--- src/rtl/regfile_write_ctrl.sv ---
// -----------------------------------------------------------------------------
// regfile_write_ctrl
//
// Write-port front end for a register array made of enable-gated register
// cells. Write requests are buffered in a 2-entry FIFO and drained one per
// cycle as a registered one-hot enable vector (EN) plus a shared data bus (WD).
// A CLEAR command walks every register index and writes zero; while it runs,
// the FIFO keeps accepting but does not drain.
//
// Handshake: a request transfers on a rising CK edge where WR_VALID and
// WR_READY are both high. WR_READY depends only on the registered FIFO count,
// never on WR_VALID, so the requester may hold WR_VALID/WR_ADDR/WR_DATA stable
// until it sees the transfer.
//
// Ports:
//   CK        in   clock, rising edge
//   RSTn      in   asynchronous active-low reset
//   WR_VALID  in   write request valid
//   WR_READY  out  FIFO not full
//   WR_ADDR   in   [AW-1:0]    target register index
//   WR_DATA   in   [WIDTH-1:0] write data
//   CLR_REQ   in   single-cycle pulse, start clear sequence
//   EN        out  [NREG-1:0]  registered one-hot (or zero) write enable
//   WD        out  [WIDTH-1:0] registered write data
//   BUSY      out  CLEAR active, FIFO non-empty or EN non-zero
//   ERR       out  sticky out-of-range address flag
//   DBG_STATE out  current FSM state (0 = IDLE, 1 = CLEAR)
// -----------------------------------------------------------------------------
module regfile_write_ctrl #(
  parameter int WIDTH = 8,
  parameter int NREG  = 8,
  parameter int AW    = 3
) (
  input  logic             CK,
  input  logic             RSTn,
  input  logic             WR_VALID,
  output logic             WR_READY,
  input  logic [AW-1:0]    WR_ADDR,
  input  logic [WIDTH-1:0] WR_DATA,
  input  logic             CLR_REQ,
  output logic [NREG-1:0]  EN,
  output logic [WIDTH-1:0] WD,
  output logic             BUSY,
  output logic             ERR,
  output logic             DBG_STATE
);

  typedef enum logic {
    S_IDLE  = 1'b0,
    S_CLEAR = 1'b1
  } state_t;

  localparam logic [AW-1:0] LAST_IDX = AW'(NREG - 1);
  localparam logic [AW:0]   NREG_X   = (AW + 1)'(NREG);

  // Out-of-range indices simply match no bit, giving an all-zero vector.
  function automatic logic [NREG-1:0] onehot(input logic [AW-1:0] idx);
    logic [NREG-1:0] res;
    res = '0;
    for (int i = 0; i < NREG; i++) begin
      res[i] = (idx == AW'(i));
    end
    return res;
  endfunction

  // FIFO storage
  logic [AW-1:0]    r_addr_mem [2];
  logic [WIDTH-1:0] r_data_mem [2];
  logic             r_rd_ptr;
  logic             r_wr_ptr;
  logic [1:0]       r_count;

  // FSM and output registers
  state_t           r_state;
  logic [AW-1:0]    r_cnt;
  logic [NREG-1:0]  r_en;
  logic [WIDTH-1:0] r_wd;
  logic             r_err;

  // Next-state wires
  state_t           w_state_nxt;
  logic [AW-1:0]    w_cnt_nxt;
  logic [NREG-1:0]  w_en_nxt;
  logic [WIDTH-1:0] w_wd_nxt;
  logic             w_err_set;
  logic             w_pop;
  logic             w_push;
  logic [AW-1:0]    w_head_addr;
  logic [WIDTH-1:0] w_head_data;
  logic             w_head_oor;

  assign WR_READY    = (r_count < 2'd2);
  assign w_push      = WR_VALID & WR_READY;
  assign w_head_addr = r_addr_mem[r_rd_ptr];
  assign w_head_data = r_data_mem[r_rd_ptr];
  assign w_head_oor  = ({1'b0, w_head_addr} >= NREG_X);

  // Next state, drain decision and next EN/WD. CLR_REQ in IDLE wins over a
  // pending pop so queued writes land after the zeros.
  always_comb begin
    w_state_nxt = r_state;
    w_cnt_nxt   = r_cnt;
    w_en_nxt    = '0;
    w_wd_nxt    = r_wd;
    w_err_set   = 1'b0;
    w_pop       = 1'b0;
    case (r_state)
      S_IDLE: begin
        if (CLR_REQ) begin
          w_state_nxt = S_CLEAR;
          w_cnt_nxt   = '0;
        end else if (r_count != 2'd0) begin
          w_pop     = 1'b1;
          w_en_nxt  = onehot(w_head_addr);
          w_wd_nxt  = w_head_data;
          w_err_set = w_head_oor;
        end
      end
      S_CLEAR: begin
        w_en_nxt = onehot(r_cnt);
        w_wd_nxt = '0;
        if (r_cnt == LAST_IDX) begin
          w_state_nxt = S_IDLE;
          w_cnt_nxt   = '0;
        end else begin
          w_cnt_nxt = r_cnt + AW'(1);
        end
      end
      default: begin
        w_state_nxt = S_IDLE;
        w_cnt_nxt   = '0;
      end
    endcase
  end

  always_ff @(posedge CK or negedge RSTn) begin
    if (!RSTn) begin
      r_state <= S_IDLE;
      r_cnt   <= '0;
      r_en    <= '0;
      r_wd    <= '0;
      r_err   <= 1'b0;
    end else begin
      r_state <= w_state_nxt;
      r_cnt   <= w_cnt_nxt;
      r_en    <= w_en_nxt;
      r_wd    <= w_wd_nxt;
      if (w_err_set) r_err <= 1'b1;
    end
  end

  // FIFO: a pop and a push in the same cycle leave the count unchanged.
  always_ff @(posedge CK or negedge RSTn) begin
    if (!RSTn) begin
      r_rd_ptr      <= 1'b0;
      r_wr_ptr      <= 1'b0;
      r_count       <= 2'd0;
      r_addr_mem[0] <= '0;
      r_addr_mem[1] <= '0;
      r_data_mem[0] <= '0;
      r_data_mem[1] <= '0;
    end else begin
      if (w_push) begin
        r_addr_mem[r_wr_ptr] <= WR_ADDR;
        r_data_mem[r_wr_ptr] <= WR_DATA;
        r_wr_ptr             <= ~r_wr_ptr;
      end
      if (w_pop) r_rd_ptr <= ~r_rd_ptr;
      case ({w_push, w_pop})
        2'b10:   r_count <= r_count + 2'd1;
        2'b01:   r_count <= r_count - 2'd1;
        default: r_count <= r_count;
      endcase
    end
  end

  assign EN        = r_en;
  assign WD        = r_wd;
  assign ERR       = r_err;
  assign BUSY      = (r_state == S_CLEAR) | (r_count != 2'd0) | (|r_en);
  assign DBG_STATE = r_state;

endmodule
--- config.mk ---
export PLATFORM = asap7
export DESIGN_NAME = regfile_write_ctrl
export DESIGN_NICKNAME = d
export VERILOG_FILES = /design/src/rtl/regfile_write_ctrl.sv
export SDC_FILE = /design/constraint.sdc
export NUM_CORES = 1
export LEC_CHECK = 0
export BUFFER_PORTS_ARGS = -buffer_cell BUFx2_ASAP7_75t_R
export CORE_ASPECT_RATIO = 0.9
export CORE_UTILIZATION = 45
export CORNER = BC
export CTS_CLUSTER_SIZE = 20
export DETAILED_ROUTE_END_ITERATION = 12
export PLACE_DENSITY = 0.67
export SLEW_MARGIN = 40
export SYNTH_ARGS = -nofsm -noshare
export SYNTH_HDL_FRONTEND = slang
export SYNTH_SLANG_ARGS = --single-unit
--- constraint.sdc ---
# times in ps, capacitances in fF
create_clock -name CK -period 200 [get_ports CK]
set_clock_uncertainty 5 [all_clocks]
set_input_delay 40 -clock CK [delete_from_list [all_inputs] [get_ports CK]]
set_output_delay 40 -clock CK [all_outputs]
set_load 2 [all_outputs]
Word level (Yosys, flattened, before mapping)
Cells that the tools add are included.
{"block": "word_totals", "ff_bits": 46, "input_bits": 15, "output_inout_bits": 20}
{"block": "op_classes", "add_sub_neg": 3, "n_lt_le_gt_ge": 4, "n_eq_ne": 19, "n_mux": 28, "bitwise_logic": 8, "n_reduce_logical": 7}
{"operator": "2-to-1 mux 8 bit", "count": 8}
{"operator": "case mux 8 bit (2 select lines)", "count": 2}
{"operator": "equality test 3 bit, second input constant", "count": 8}
{"operator": "2-to-1 mux 3 bit", "count": 6}
{"operator": "bitwise mux 16 bit", "count": 1}
{"operator": "equality test 3 x 2 -> 1 bit, second input constant", "count": 4}
{"operator": "demux 8 bit (select 1 bit)", "count": 1}
{"operator": "OR reduction 8 bit", "count": 1}
{"operator": "bitwise mux 6 bit", "count": 1}
{"operator": "equality test 3 x 1 -> 1 bit, second input constant", "count": 2}
{"operator": "logical NOT 3 bit", "count": 2}
{"operator": "!= test 2 bit, second input constant", "count": 3}
{"operator": "case mux 3 bit (2 select lines)", "count": 1}
{"operator": "2-to-1 mux 1 bit", "count": 5}
{"operator": ">= comparator 2 bit, second input constant", "count": 2}
{"operator": "inverter 1 -> 2 bit", "count": 2}
{"operator": "case mux 2 bit (2 select lines)", "count": 1}
{"operator": "nonzero test 2 bit", "count": 2}
{"operator": "adder 3 x 1 -> 3 bit, second input constant", "count": 1}
{"operator": "demux 3 bit (select 1 bit)", "count": 1}
{"operator": "inverter 1 bit", "count": 3}
{"operator": "adder 2 x 1 -> 2 bit, second input constant", "count": 1}
{"operator": "equality test 2 x 1 -> 1 bit, second input constant", "count": 1}
{"operator": "equality test 2 bit, second input constant", "count": 1}
{"operator": "8 further kinds", "count": 9}

Longest topological paths before layout
Gate-level depths: netlist (run 1).
{"block": "logic_depth", "depth_word": 8, "ltp_mapped": 5, "depth_no_buf": 4}

Least setup slack after synthesis (run 1)
No wires, ideal clock.
{"block": "synth_timing", "kind": "flip-flop to flip-flop", "startpoint": "register r_count[1]", "endpoint": "register r_addr_mem[1] (netlist bit)", "setup_time_ps": 14.6, "arrival_time_ps": 144.7, "setup_slack_ps": 35.6, "stages_incl_launch_ff": 6, "period_less_slack_ps": 164.4, "cell_sequence": "DFFASRHQNx1 -> AND2x2 -> AND2x4 -> BUFx6f -> NAND2x1 -> OA21x2"}
{"block": "synth_between", "elab_chain_cells": 2}
{"item": "start: declaration", "line": "71", "text": "logic [1:0] r_count;"}
{"item": "start signal: assignment", "line": "170", "text": "2'b10: r_count <= r_count + 2'd1;"}
{"item": "start signal: assignment", "line": "171", "text": "2'b01: r_count <= r_count - 2'd1;"}
{"item": "start signal: assignment", "line": "172", "text": "default: r_count <= r_count;"}
{"item": "less-than comparator 2 bit", "line": "92", "text": "assign WR_READY = (r_count < 2'd2);"}
{"item": "bitwise AND 1 bit", "line": "93", "text": "assign w_push = WR_VALID & WR_READY;"}
{"item": "end: declaration", "line": "67", "text": "logic [AW-1:0] r_addr_mem [2];"}
No other way between the ends.
A chain may end at the register's enable or synchronous reset.

Worst setup path after layout (run 1)
{"block": "layout_timing", "startpoint": "register r_en[2] (netlist: EN[2])", "endpoint": "output BUSY"}
{"block": "layout_between", "elab_chain_cells": 2}
{"item": "start: declaration", "line": "76", "text": "logic [NREG-1:0] r_en;"}
{"item": "start signal: assignment", "line": "146", "text": "r_en <= w_en_nxt;"}
{"item": "OR reduction 8 bit", "line": "180", "text": "assign BUSY = (r_state == S_CLEAR) | (r_count != 2'd0) | (|r_en);"}
{"item": "bitwise OR 1 bit", "line": "180"}
{"item": "end: declaration", "line": "43", "text": "output logic BUSY,"}
No other way between the ends.

==> results by group, run 1 <==
Finish
  • Fraction of layout instances using a drive strength above 1: 0.261
  • Layout Cells excl Fill: 345
  • Number of nets in the layout: 301
  • Diode count: 0
  • Most frequent cells in the layout: DFFASRHQNx1_ASAP7_75t_R, TIEHIx1_ASAP7_75t_R, BUFx2_ASAP7_75t_R
  • Final Cell Area: 38.4 um^2
  • Syn-to-layout area delta: 21.1%

Floorplan
  • I/O pins: 35
  • Initial standard-cell utilization of the core: 0.460
  • Die Span X: 10.8 um
  • Vertical die dimension: 9.96 um
  • Total die area: 108 um^2
  • Core region area: 68.9 um^2
  • Floorplan row count: 29

Global routing
  • M3 GRT Util: 0.110
  • Global Route M4 Usage: 0.0237
  • Number of global-route vias before repair: 1860
  • Global routing usage summed across all routing layers: 0.0621
  • GRT Max-Usage Layer: M2
  • Grt ovf: 0
  • Wire length of the first global-routing pass: 870 um
  • Pin count of the biggest net entering global routing: 47
  • Global-route M2 utilization: 0.149

Yosys
  • Post-Synthesis Cell Area: 31.7 um^2
  • Yosys top cell area share: 0.550
  • Distinct cell type count of the synthesized netlist: 27
  • Largest cells by area after synthesis: DFFASRHQNx1_ASAP7_75t_R, AO21x1_ASAP7_75t_R, NOR2x1_ASAP7_75t_R, AO32x1_ASAP7_75t_R, OAI22x1_ASAP7_75t_R
  • Avg Cell Area, Syn: 0.156 um^2
  • Gate count after technology mapping: 203
  • Number of warning messages in the yosys log: 1
  • Largest area contributor in the netlist: DFFASRHQNx1_ASAP7_75t_R
  • Number of flip-flops and latches in the synthesized netlist: 46
  • Part of the Yosys area used for sequential elements: 0.550

Pwr
  • Static Leak: 0.0174 uW
  • Power per standard cell area: 41600 nW/um^2
  • Peak supply drop: 0.00726 V

Detailed routing
  • Detail Route Antenna Nets: 0
  • Average wire per standard cell: 1.52 um
  • Routed vias: 2051
  • Total Wirelength: 526 um
  • 1st-iter DRT viols: 68
  • Vias per inst: 5.94
  • Drc violations: 0
  • First-pass detailed-route iteration total: 4

Setup path
  • Worst-path maximum fanout: 2
  • Cell-by-cell listing of the critical path: AND4x1 -> AND5x1 -> INVx1 -> BUFx3
  • CP Capture Type: primary output
  • Category of the most critical setup path: reg2out
  • Worst reg-to-reg setup slack: 28 ps
  • CP Launch Type: flop
  • Cell with the biggest individual delay on the critical path: DFFASRHQNx1_ASAP7_75t_R
  • CP delay by family, top: simple AND/OR/NAND/NOR gates
  • CP required: 155 ps
  • Critical path arrival: 157 ps
  • Stage delay of the slowest cell on the critical path: 47 ps
  • Critical path buffer and inverter count: 2

Timing
  • Final critical-path setup slack: -2.07 ps
  • Fraction of the cycle the final worst path needs: 1.01
  • Transition time at the pin with the least slew margin: 109 ps
  • RSZ-0062 raised after global routing: true
  • Max Freq: 4950 MHz
  • Max transition margin: 0.660
  • Number of endpoints with negative hold slack in the final report: 0
  • Fin Setup TNS: -2.07 ps
  • Hold Worst Slack: 4.21 ps
  • Final worst path period need: 202 ps
  • Number of endpoints failing setup at the final stage: 1
  • Max Slew Vio Count: 0

Clock network
  • CTS root buf: BUFx2_ASAP7_75t_R
  • Clock buffer depth: 2
  • Clock sink count: 46
  • Clock buffer count from CTS: 5
  • Clock latency reported for the late side of the worst-skew pair: 41 ps
  • Count of H-tree levels built during CTS: 2
  • Worst-path clk slew: 30 ps
  • CTS tree: built

Outcome
  • Violations in the final reports: negative setup slack
  • Result of the run: finished, violations left

Run
  • Max-cap violations: 0

Placement
  • Area of placed instances: 37.4 um^2
  • Routability cong.: 0.562
  • Port buffer count: 33
  • Hpwl dp: 376 um
  • Placed cell count: 335

Worst hold path
  • Type of the most critical hold path: in2reg
==> repair_timing <==
item                                    4_1_cts  5_1_grt
hold buffers                                  0        0
endpoints found under the setup margin        1        1
cloned                                        0        0
pin swaps                                     2        0
setup buffers                                 2        0
hold endpoints to repair                      0        0
gates resized for setup                       1        0
==> logic make-up after synthesis <==
logic type	share of synthesized area
AOI/OAI and AO/OA	0.194
xor gates and xnor gates	0.0313
buffers and inverters	0.0759
DFF	0.550
other	0.00276
and+or+nand+nor	0.146
==> cell usage after synthesis <==
library cell and number:
AND3x1_ASAP7_75t_R 4, INVx1_ASAP7_75t_R 26, AO21x1_ASAP7_75t_R 32, INVx2_ASAP7_75t_R 1
AO32x1_ASAP7_75t_R 12, BUFx2_ASAP7_75t_R 5, TIELOx1_ASAP7_75t_R 1, AND4x1_ASAP7_75t_R 2
OR3x1_ASAP7_75t_R 2, INVx4_ASAP7_75t_R 1, OR2x2_ASAP7_75t_R 1, NAND2x1_ASAP7_75t_R 4
AOI22x1_ASAP7_75t_R 1, AND5x1_ASAP7_75t_R 1, OA21x2_ASAP7_75t_R 4, XOR2x2_ASAP7_75t_R 2
BUFx6f_ASAP7_75t_R 4, BUFx3_ASAP7_75t_R 2, NOR2x1_ASAP7_75t_R 23, TIEHIx1_ASAP7_75t_R 1
XNOR2x1_ASAP7_75t_R 2, XNOR2x2_ASAP7_75t_R 2, OAI21x1_ASAP7_75t_R 2, AND2x2_ASAP7_75t_R 12
AND2x4_ASAP7_75t_R 2, DFFASRHQNx1_ASAP7_75t_R 46, OAI22x1_ASAP7_75t_R 8
==> final timing paths <==
kind | to | cells past startpoint | start
hold / removal | r_data_mem[0]$_DFFE_PN0P_ | 2 | WR_DATA[0]
setup reg to reg | EN[3]$_DFF_PN0_ | 4 | r_rd_ptr$_DFFE_PN0P_
hold reg to reg | WD[2]$_DFFE_PN0P_ | 1 | WD[2]$_DFFE_PN0P_
max in group asynchronous | r_data_mem[1]$_DFFE_PN0P_ | 2 | RSTn
setup / recovery | BUSY | 4 | EN[2]$_DFF_PN0_
min in group asynchronous | r_cnt[1]$_DFFE_PN0P_ | 2 | RSTn
==> flip-flops by register name, summed over array words and instances (netlist names) <==
name / cells
r_wr_ptr: 1
DBG_STATE: 1
r_addr_mem: 6
r_data_mem: 16
r_cnt: 3
r_count: 2
WD: 8
r_rd_ptr: 1
EN: 8
==> through the flow <==
stage / total power (uW) / utilization / worst slack (ps)
after floorplan: 1280 / - / 35.6
after global placement: 1390 / 0.542 / 28.3
after detailed placement: 1390 / 0.542 / 26.5
after CTS: 1600 / 0.557 / -3.05
after global routing: 1650 / 0.557 / -7.77
final: 1600 / 0.557 / -2.07
==> power breakdown <==
group	internal [uW]	leakage, uW	switching, uW
registers	546	0.00528	130
clock network	96.8	0.000641	109
logic	381	0.0115	335
==> cell type report <==
class / count / area (um^2)
clock buffers: 8 / 0.846
repair buffers: 42 / 3.32
inverters: 28 / 1.28
flip-flops and latches: 46 / 17.4
fillers: 393 / 30.5
well taps: 58 / 1.69
multi-input cells: 116 / 11.8
tie cells: 47 / 2.06
==> routing by layer <==
layer | routed length (um) | vias up
M4 | 53 | 27
M6 | 0 | 0
M2 | 222 | 1104
M5 | 21 | 0
M3 | 229 | 132
M1 | - | 788
M7 | 0 | -
Power figures use the tool's default switching activity.
==> run 2: changes to the inputs <==
Settings changed: ABC_AREA set to 1, PLACE_DENSITY 0.67 to 0.66.
==> run 2 against run 1 <==
  * The run now ends clean
  * Maximum frequency increased by 8.4%
  * First-iteration DRC count decreased by 46%
  * Clock power decreased by 5%
==> results by group, run 2 <==
Global routing
  • Global Route M4 Usage: 0.0251 (+0.00142)
  • GRT Max-Usage Layer: M2
  • Grt ovf: 0 (unchanged)
  • M3 GRT Util: 0.119 (+0.00944)
  • Global-route M2 utilization: 0.164 (+0.0148)
  • Global routing usage summed across all routing layers: 0.0660 (+0.00385)
  • Number of global-route vias before repair: 2151 (+16%)
  • Wire length of the first global-routing pass: 996 um (+14%)
  • Pin count of the biggest net entering global routing: 25 (-47%)

Timing
  • Number of endpoints with negative hold slack in the final report: 0 (unchanged)
  • Fin Setup TNS: 0 ps (+2.07 ps)
  • Max Slew Vio Count: 0 (unchanged)
  • RSZ-0062 raised after global routing: false
  • Max transition margin: 0.755 (+0.0950)
  • Fraction of the cycle the final worst path needs: 0.932 (-0.0779)
  • Final worst path period need: 186 ps (-15.6 ps)
  • Number of endpoints failing setup at the final stage: 0 (-1)
  • Transition time at the pin with the least slew margin: 78.4 ps (-30.4 ps)
  • Max Freq: 5360 MHz (+8.4%)

Clock network
  • CTS tree: built
  • Worst-path clk slew: 30 ps (about the same)
  • Clock buffer depth: 2 (unchanged)
  • Clock latency reported for the late side of the worst-skew pair: 41 ps (about the same)
  • Clock sink count: 46 (unchanged)
  • CTS root buf: BUFx2_ASAP7_75t_R
  • Clock buffer count from CTS: 5 (unchanged)
  • Count of H-tree levels built during CTS: 2 (unchanged)
  • Resize count post-CTS: 0 (-1)

Detailed routing
  • First-pass detailed-route iteration total: 2 (-2)
  • Average wire per standard cell: 1.48 um (-3.0%)
  • Routed vias: 2241 (+9.3%)
  • Total Wirelength: 577 um (+9.7%)
  • Vias per inst: 5.75 (-3.3%)
  • Detail Route Antenna Nets: 0 (unchanged)
  • Drc violations: 0 (unchanged)
  • 1st-iter DRT viols: 37 (-46%)

Floorplan
  • Die Span X: 11.4 um (+4.8%)
  • Core region area: 75.2 um^2 (+9.2%)
  • Vertical die dimension: 10.4 um (+4.7%)
  • I/O pins: 35 (unchanged)
  • Floorplan row count: 30 (+3.4%)
  • Total die area: 119 um^2 (+9.7%)
  • Initial standard-cell utilization of the core: 0.472 (+0.0122)

Outcome
  • Result of the run: finished, final reports clean

Yosys
  • Leading register cell type out of synthesis: DFFASRHQNx1_ASAP7_75t_R
  • Largest cells by area after synthesis: DFFASRHQNx1_ASAP7_75t_R, OAI21x1_ASAP7_75t_R, NAND2x1_ASAP7_75t_R, AO21x1_ASAP7_75t_R, INVx1_ASAP7_75t_R
  • Post-Synthesis Cell Area: 35.5 um^2 (+12%)
  • Number of warning messages in the yosys log: 1 (unchanged)
  • Yosys top cell area share: 0.491 (-0.0591)
  • Distinct cell type count of the synthesized netlist: 25 (-7.4%)
  • Gate count after technology mapping: 244 (+20%)
  • Largest area contributor in the netlist: DFFASRHQNx1_ASAP7_75t_R
  • Avg Cell Area, Syn: 0.146 um^2 (-6.8%)
  • FFs w/ async S/R, synth: 1.00 (unchanged)
  • Part of the Yosys area used for sequential elements: 0.491 (-0.0591)
  • Number of flip-flops and latches in the synthesized netlist: 46 (unchanged)
  • Most common cell in the netlist: DFFASRHQNx1_ASAP7_75t_R
  • Most common library cells after synthesis: DFFASRHQNx1_ASAP7_75t_R, OAI21x1_ASAP7_75t_R, INVx1_ASAP7_75t_R, NAND2x1_ASAP7_75t_R, AO21x1_ASAP7_75t_R

Setup path
  • R2r worst-path depth: 6 (+2)
  • Worst-path maximum fanout: 3 (+1)
  • Category of the most critical setup path: reg2out
  • Critical path arrival: 141 ps (-16 ps)
  • CP Launch Type: flop
  • CP Capture Type: primary output
  • CP required: 155 ps (about the same)

Pwr
  • Total power of the final layout: 1750 uW (+9.7%)
  • Internal power consumption: 1010 uW (-1.5%)
  • Proportion of power drawn by combinational gates: 0.531 (+0.083)
  • Net switching power: 744 uW (+30%)
  • Static Leak: 0.0190 uW (+9.2%)
  • Peak supply drop: 0.0106 V (+46%)
  • Clock Power Share: 0.111 (-0.018)
  • Sequential share of power: 0.358 (-0.065)
  • Power per standard cell area: 41400 nW/um^2 (-0.36%)
  • Net Sw Frac: 0.424 (+0.0653)

Placement
  • Port buffer count: 33 (unchanged)
  • Hpwl dp: 436 um (+16%)
  • Area of placed instances: 41.1 um^2 (+10%)
  • Placed cell count: 378 (+13%)
  • Routability cong.: 0.540 (-3.9%)

Finish
  • Most frequent cells in the layout: DFFASRHQNx1_ASAP7_75t_R, TIEHIx1_ASAP7_75t_R, OAI21x1_ASAP7_75t_R
  • Layout Cells excl Fill: 390 (+13%)
  • Number of nets in the layout: 344 (+14%)
  • Layout filler cell count: 431 (+9.7%)
  • Final Cell Area: 42.3 um^2 (+10%)
  • Sequential standard cell area: 17.4 um^2 (unchanged)
  • Flip-flop count of the largest register after layout: 16 (unchanged)
  • Register bank with the most flops: r_data_mem
  • Syn-to-layout area delta: 19.0%
  • Diode count: 0 (unchanged)
  • Fraction of layout instances using a drive strength above 1: 0.245 (-0.0159)
  • Area of the multi-input gates: 14.7 um^2 (+25%)

Worst hold path
  • Type of the most critical hold path: in2reg
  • Hold Path Cell Cnt: 3 (+1)

Run
  • Max-cap violations: 0 (unchanged)
## run 2: cell types whose count changed in the layout (fill, tap and decap cells not counted), sizes merged, moves of 3 or more
cell   delta
AO21      -7
AND3      -3
AND2      -4
OR4       +6
XNOR2     -4
AO32     -12
OAI21    +41
NAND2    +35
NOR2     -19
OAI22     -8
INV      +18
## run 2: worst max-delay path, cell delays in order (launching register included)
cell and delay (ps):
DFFASRHQNx1_ASAP7_75t_R 50, AND4x1_ASAP7_75t_R 27, NAND3x1_ASAP7_75t_R 8, BUFx2_ASAP7_75t_R 16
## run 2: cell type report
type | instances | area share
tie | 47 | 0.0486
multi-input combinational | 141 | 0.347
inverter | 45 | 0.0514
clock buffer | 7 | 0.0169
timing repair buffer | 43 | 0.0800
clock inverter | 1 | 0.00241
tap | 60 | 0.0414
sequential | 46 | 0.412
## run 2: kinds of logic (layout without fill, tap and decap cells)
group	after synthesis	in the layout	share of synthesized area
AO/OA/AOI/OAI	72	72	0.215
AND/OR/NAND/NOR	65	65	0.181
buffers and inverters	55	96	0.0936
flip-flops	46	46	0.491
XOR/XNOR	4	4	0.0181
other	2	47	0.00246
## run 2: power groups by stage
| stage | registers [uW] | logic, uW | clock network [uW] |
|---|---|---|---|
| after floorplan | 623 | 818 | 0 |
| after global placement | 651 | 899 | 0 |
| after detailed placement | 653 | 902 | 0 |
| after CTS | 627 | 941 | 200 |
| after global routing | 638 | 980 | 208 |
| final | 627 | 931 | 195 |
## run 2: worst paths after layout
path	start	endpoint	slack, ps
setup / recovery	r_count[1]$_DFFE_PN0P_	BUSY	14
hold / removal	WR_DATA[0]	r_data_mem[8]$_DFFE_PN0P_	5
setup reg to reg	r_count[1]$_DFFE_PN0P_	r_addr_mem[1]$_DFFE_PN0P_	15
hold reg to reg	r_data_mem[15]$_DFFE_PN0P_	r_data_mem[15]$_DFFE_PN0P_	41
max in group asynchronous	RSTn	r_wr_ptr$_DFFE_PN0P_	121
min in group asynchronous	RSTn	r_addr_mem[0]$_DFFE_PN0P_	12
## run 2: per-stage QoR
| stage | setup WS, ps | util | hold WS, ps |
|---|---|---|---|
| floorplan | 37.6 | - | 18.1 |
| global placement | 35.9 | 0.547 | 40.8 |
| detailed placement | 32.9 | 0.547 | 40.6 |
| CTS | 0.267 | 0.562 | 1.29 |
| global route | 4.02 | 0.562 | 2.47 |
| finish | 13.5 | 0.562 | 5.03 |
## run 2: routing by layer
metal  share of wire  vias up  wire length [um]
M7                 0        -                 0
M6                 0        0                 0
M5             0.028        0                16
M4             0.087       19                50
M3              0.47       91               269
M2              0.42     1243               241
M1                 -      888                 -
## run 2: timing repair
| item | 4_1_cts | 5_1_grt |
|---|---|---|
| setup endpoints to repair | 1 | 1 |
| setup buffers | 4 | 0 |
| endpoints found under the hold margin | 0 | 4 |
| hold buffers | 0 | 1 |
| gates cloned | 0 | 0 |
==> run 3: changes to the inputs <==
Settings changed: BUFFER_PORTS_ARGS -buffer_cell BUFx2_ASAP7_75t_R to -buffer_cell BUFx3_ASAP7_75t_R.
==> run 3 against run 2 <==
  * The flow now finishes with violations (negative hold slack)
  * Combinational power hardly changed
  * Die area stayed put
  * Sequential cell count stayed put
  * Hold slack worse by 8.4 ps
  * Critical path depth stayed put
  * Sequential share of layout area is 0.057 points lower
  * Critical endpoint unchanged
  * Largest power group unchanged
==> results by group, run 3 (synthesized netlist as in run 2, its figures left out) <==
Pwr
  • Power per standard cell area: 40800 nW/um^2 (-1.6%)
  • Static Leak: 0.0196 uW (+3.3%)
  • Peak supply drop: 0.0101 V (-4.7%)

Clock network
  • Clock buffer depth: 2 (unchanged)
  • Resize count post-CTS: 0 (unchanged)
  • Count of H-tree levels built during CTS: 2 (unchanged)
  • Worst-path clk slew: 29 ps (about the same)
  • Clock sink count: 46 (unchanged)
  • Clock latency reported for the late side of the worst-skew pair: 40 ps (about the same)
  • Clock buffer count from CTS: 5 (unchanged)
  • CTS root buf: BUFx2_ASAP7_75t_R
  • CTS tree: built

Timing
  • RSZ-0062 raised after global routing: false
  • Final critical-path setup slack: 18.9 ps (+5.35 ps)
  • Hold Worst Slack: -3.40 ps (-8.42 ps)
  • Number of endpoints failing setup at the final stage: 0 (unchanged)
  • Fin Setup TNS: 0 ps (unchanged)
  • Number of endpoints with negative hold slack in the final report: 5 (+5)
  • Transition time at the pin with the least slew margin: 127 ps (+48.2 ps)
  • Final worst path period need: 181 ps (-5.35 ps)
  • Fraction of the cycle the final worst path needs: 0.906 (-0.0267)
  • Max Freq: 5520 MHz (+3.0%)
  • Max transition margin: 0.604 (-0.151)
  • Max Slew Vio Count: 0 (unchanged)

Finish
  • Number of nets in the layout: 343 (-0.29%)
  • Flip-flop count of the largest register after layout: 16 (unchanged)
  • Post-Route Utilization: 0.563 (+0.000775)
  • Sequential standard cell area: 17.4 um^2 (unchanged)
  • Register bank with the most flops: r_data_mem
  • Area of the multi-input gates: 14.7 um^2 (unchanged)
  • Most frequent cells in the layout: DFFASRHQNx1_ASAP7_75t_R, TIEHIx1_ASAP7_75t_R, OAI21x1_ASAP7_75t_R
  • Fraction of layout instances using a drive strength above 1: 0.243 (-0.00229)
  • Syn-to-layout area delta: 19.2%
  • Layout filler cell count: 453 (+5.1%)
  • Diode count: 0 (unchanged)
  • Final Cell Area: 42.4 um^2 (+0.14%)

Floorplan
  • I/O pins: 35 (unchanged)
  • Core region area: 75.2 um^2 (unchanged)
  • Floorplan row count: 30 (unchanged)
  • Vertical die dimension: 10.4 um (unchanged)
  • Die Span X: 11.4 um (unchanged)
  • Total die area: 119 um^2 (unchanged)
  • Initial standard-cell utilization of the core: 0.472 (unchanged)

Run
  • Max-cap violations: 0 (unchanged)

Detailed routing
  • Routed vias: 2214 (-1.2%)
  • Detail Route Antenna Nets: 0 (unchanged)
  • 1st-iter DRT viols: 41 (+11%)
  • Total Wirelength: 590 um (+2.3%)
  • Routed wire length on M4: 61 um (+22%)
  • Uppermost metal layer occupied by signal nets: M5
  • Drc violations: 0 (unchanged)
  • Average wire per standard cell: 1.52 um (+2.5%)
  • M2 routed wirelength after detailed routing: 236 um (-2.1%)
  • First-pass detailed-route iteration total: 2 (unchanged)
  • Routed wl M3: 278 um (+3.3%)
  • Vias per inst: 5.69 (-0.95%)

Global routing
  • Number of global-route vias before repair: 2113 (-1.8%)
  • Global routing usage summed across all routing layers: 0.0649 (-0.00108)
  • Grt ovf: 0 (unchanged)
  • Wire length of the first global-routing pass: 988 um (-0.80%)
  • Pin count of the biggest net entering global routing: 47 (+88%)

Setup path
  • Reg-to-reg startpoint: r_count[1]$_DFFE_PN0P_
  • Critical path arrival: 136 ps (-5 ps)
  • Worst reg-to-reg setup slack: 23 ps (+7 ps)
  • CP Launch Type: flop
  • Worst-path maximum fanout: 2 (-1)
  • CP required: 155 ps (about the same)
  • CP Capture Type: primary output
  • Category of the most critical setup path: reg2out
  • R2r worst-path depth: 6 (unchanged)
  • Terminus of the critical flop-to-flop path: r_addr_mem[5]$_DFFE_PN0P_

Placement
  • Area of placed instances: 41.5 um^2 (+0.89%)
  • Hpwl dp: 449 um (+3.0%)
  • Dpl ws: 21.8 ps (-11.2 ps)
  • Routability cong.: 0.552 (+2.1%)
  • Port buffer count: 33 (unchanged)

Outcome
  • Violations in the final reports: negative hold slack
  • Result of the run: finished, violations left

Worst hold path
  • Type of the most critical hold path: in2async
==> run 3: worst max path at each step <==
stage	startpoint	end	slack (ps)	cells after the start
2_1_floorplan	r_count[1]$_DFFE_PN0P_	r_data_mem[7]$_DFFE_PN0P_	38	5
3_3_place_gp	r_count[1]$_DFFE_PN0P_	r_addr_mem[5]$_DFFE_PN0P_	26	5
3_5_place_dp	r_count[1]$_DFFE_PN0P_	r_data_mem[15]$_DFFE_PN0P_	22	5
4_1_cts	EN[5]$_DFF_PN0_	BUSY	16	3
5_1_grt	r_count[1]$_DFFE_PN0P_	BUSY	13	3
6_report	EN[3]$_DFF_PN0_	BUSY	19	3
==> run 3: cell type report <==
class | count | share of cell area
clock buffer | 7 | 0.0120
clock inverter | 1 | 0.00172
inverter | 45 | 0.0513
multi-input combinational | 141 | 0.347
sequential | 46 | 0.412
tap | 60 | 0.0413
tie | 47 | 0.0485
timing repair buffer | 42 | 0.0867
==> run 3: repair_timing <==
item | in CTS | in global routing
setup endpoints to repair | 1 | 0
setup buffers | 3 | 0
hold buffers | 0 | 0
==> run 3: where the power goes <==
part	switching [uW]	leakage, uW	total, uW	internal [uW]
Clock	109	0.000353	158	49.6
Combinational	524	0.0141	934	411
Sequential	109	0.00513	635	526
Total	741	0.0196	1730	986
==> run 3: layer usage <==
layer,track usage,vias to the layer above
M7,0,-
M6,0,0
M5,0.0175,0
M4,0.0255,17
M3,0.116,98
M2,0.163,1213
M1,-,886
==> run 3: metrics by stage <==
| stage | cells | total power, uW |
|---|---|---|
| floorplan | 289 | 1440 |
| global placement | 378 | 1560 |
| detailed placement | 378 | 1570 |
| CTS | 389 | 1740 |
| global route | 389 | 1800 |
| finish | 389 | 1730 |
==> run 3: worst max-delay path, cell delays in order (launching register included) <==
cell and delay [ps]:
DFFASRHQNx1_ASAP7_75t_R 48, AND4x1_ASAP7_75t_R 26, NAND3x1_ASAP7_75t_R 8, BUFx3_ASAP7_75t_R 15
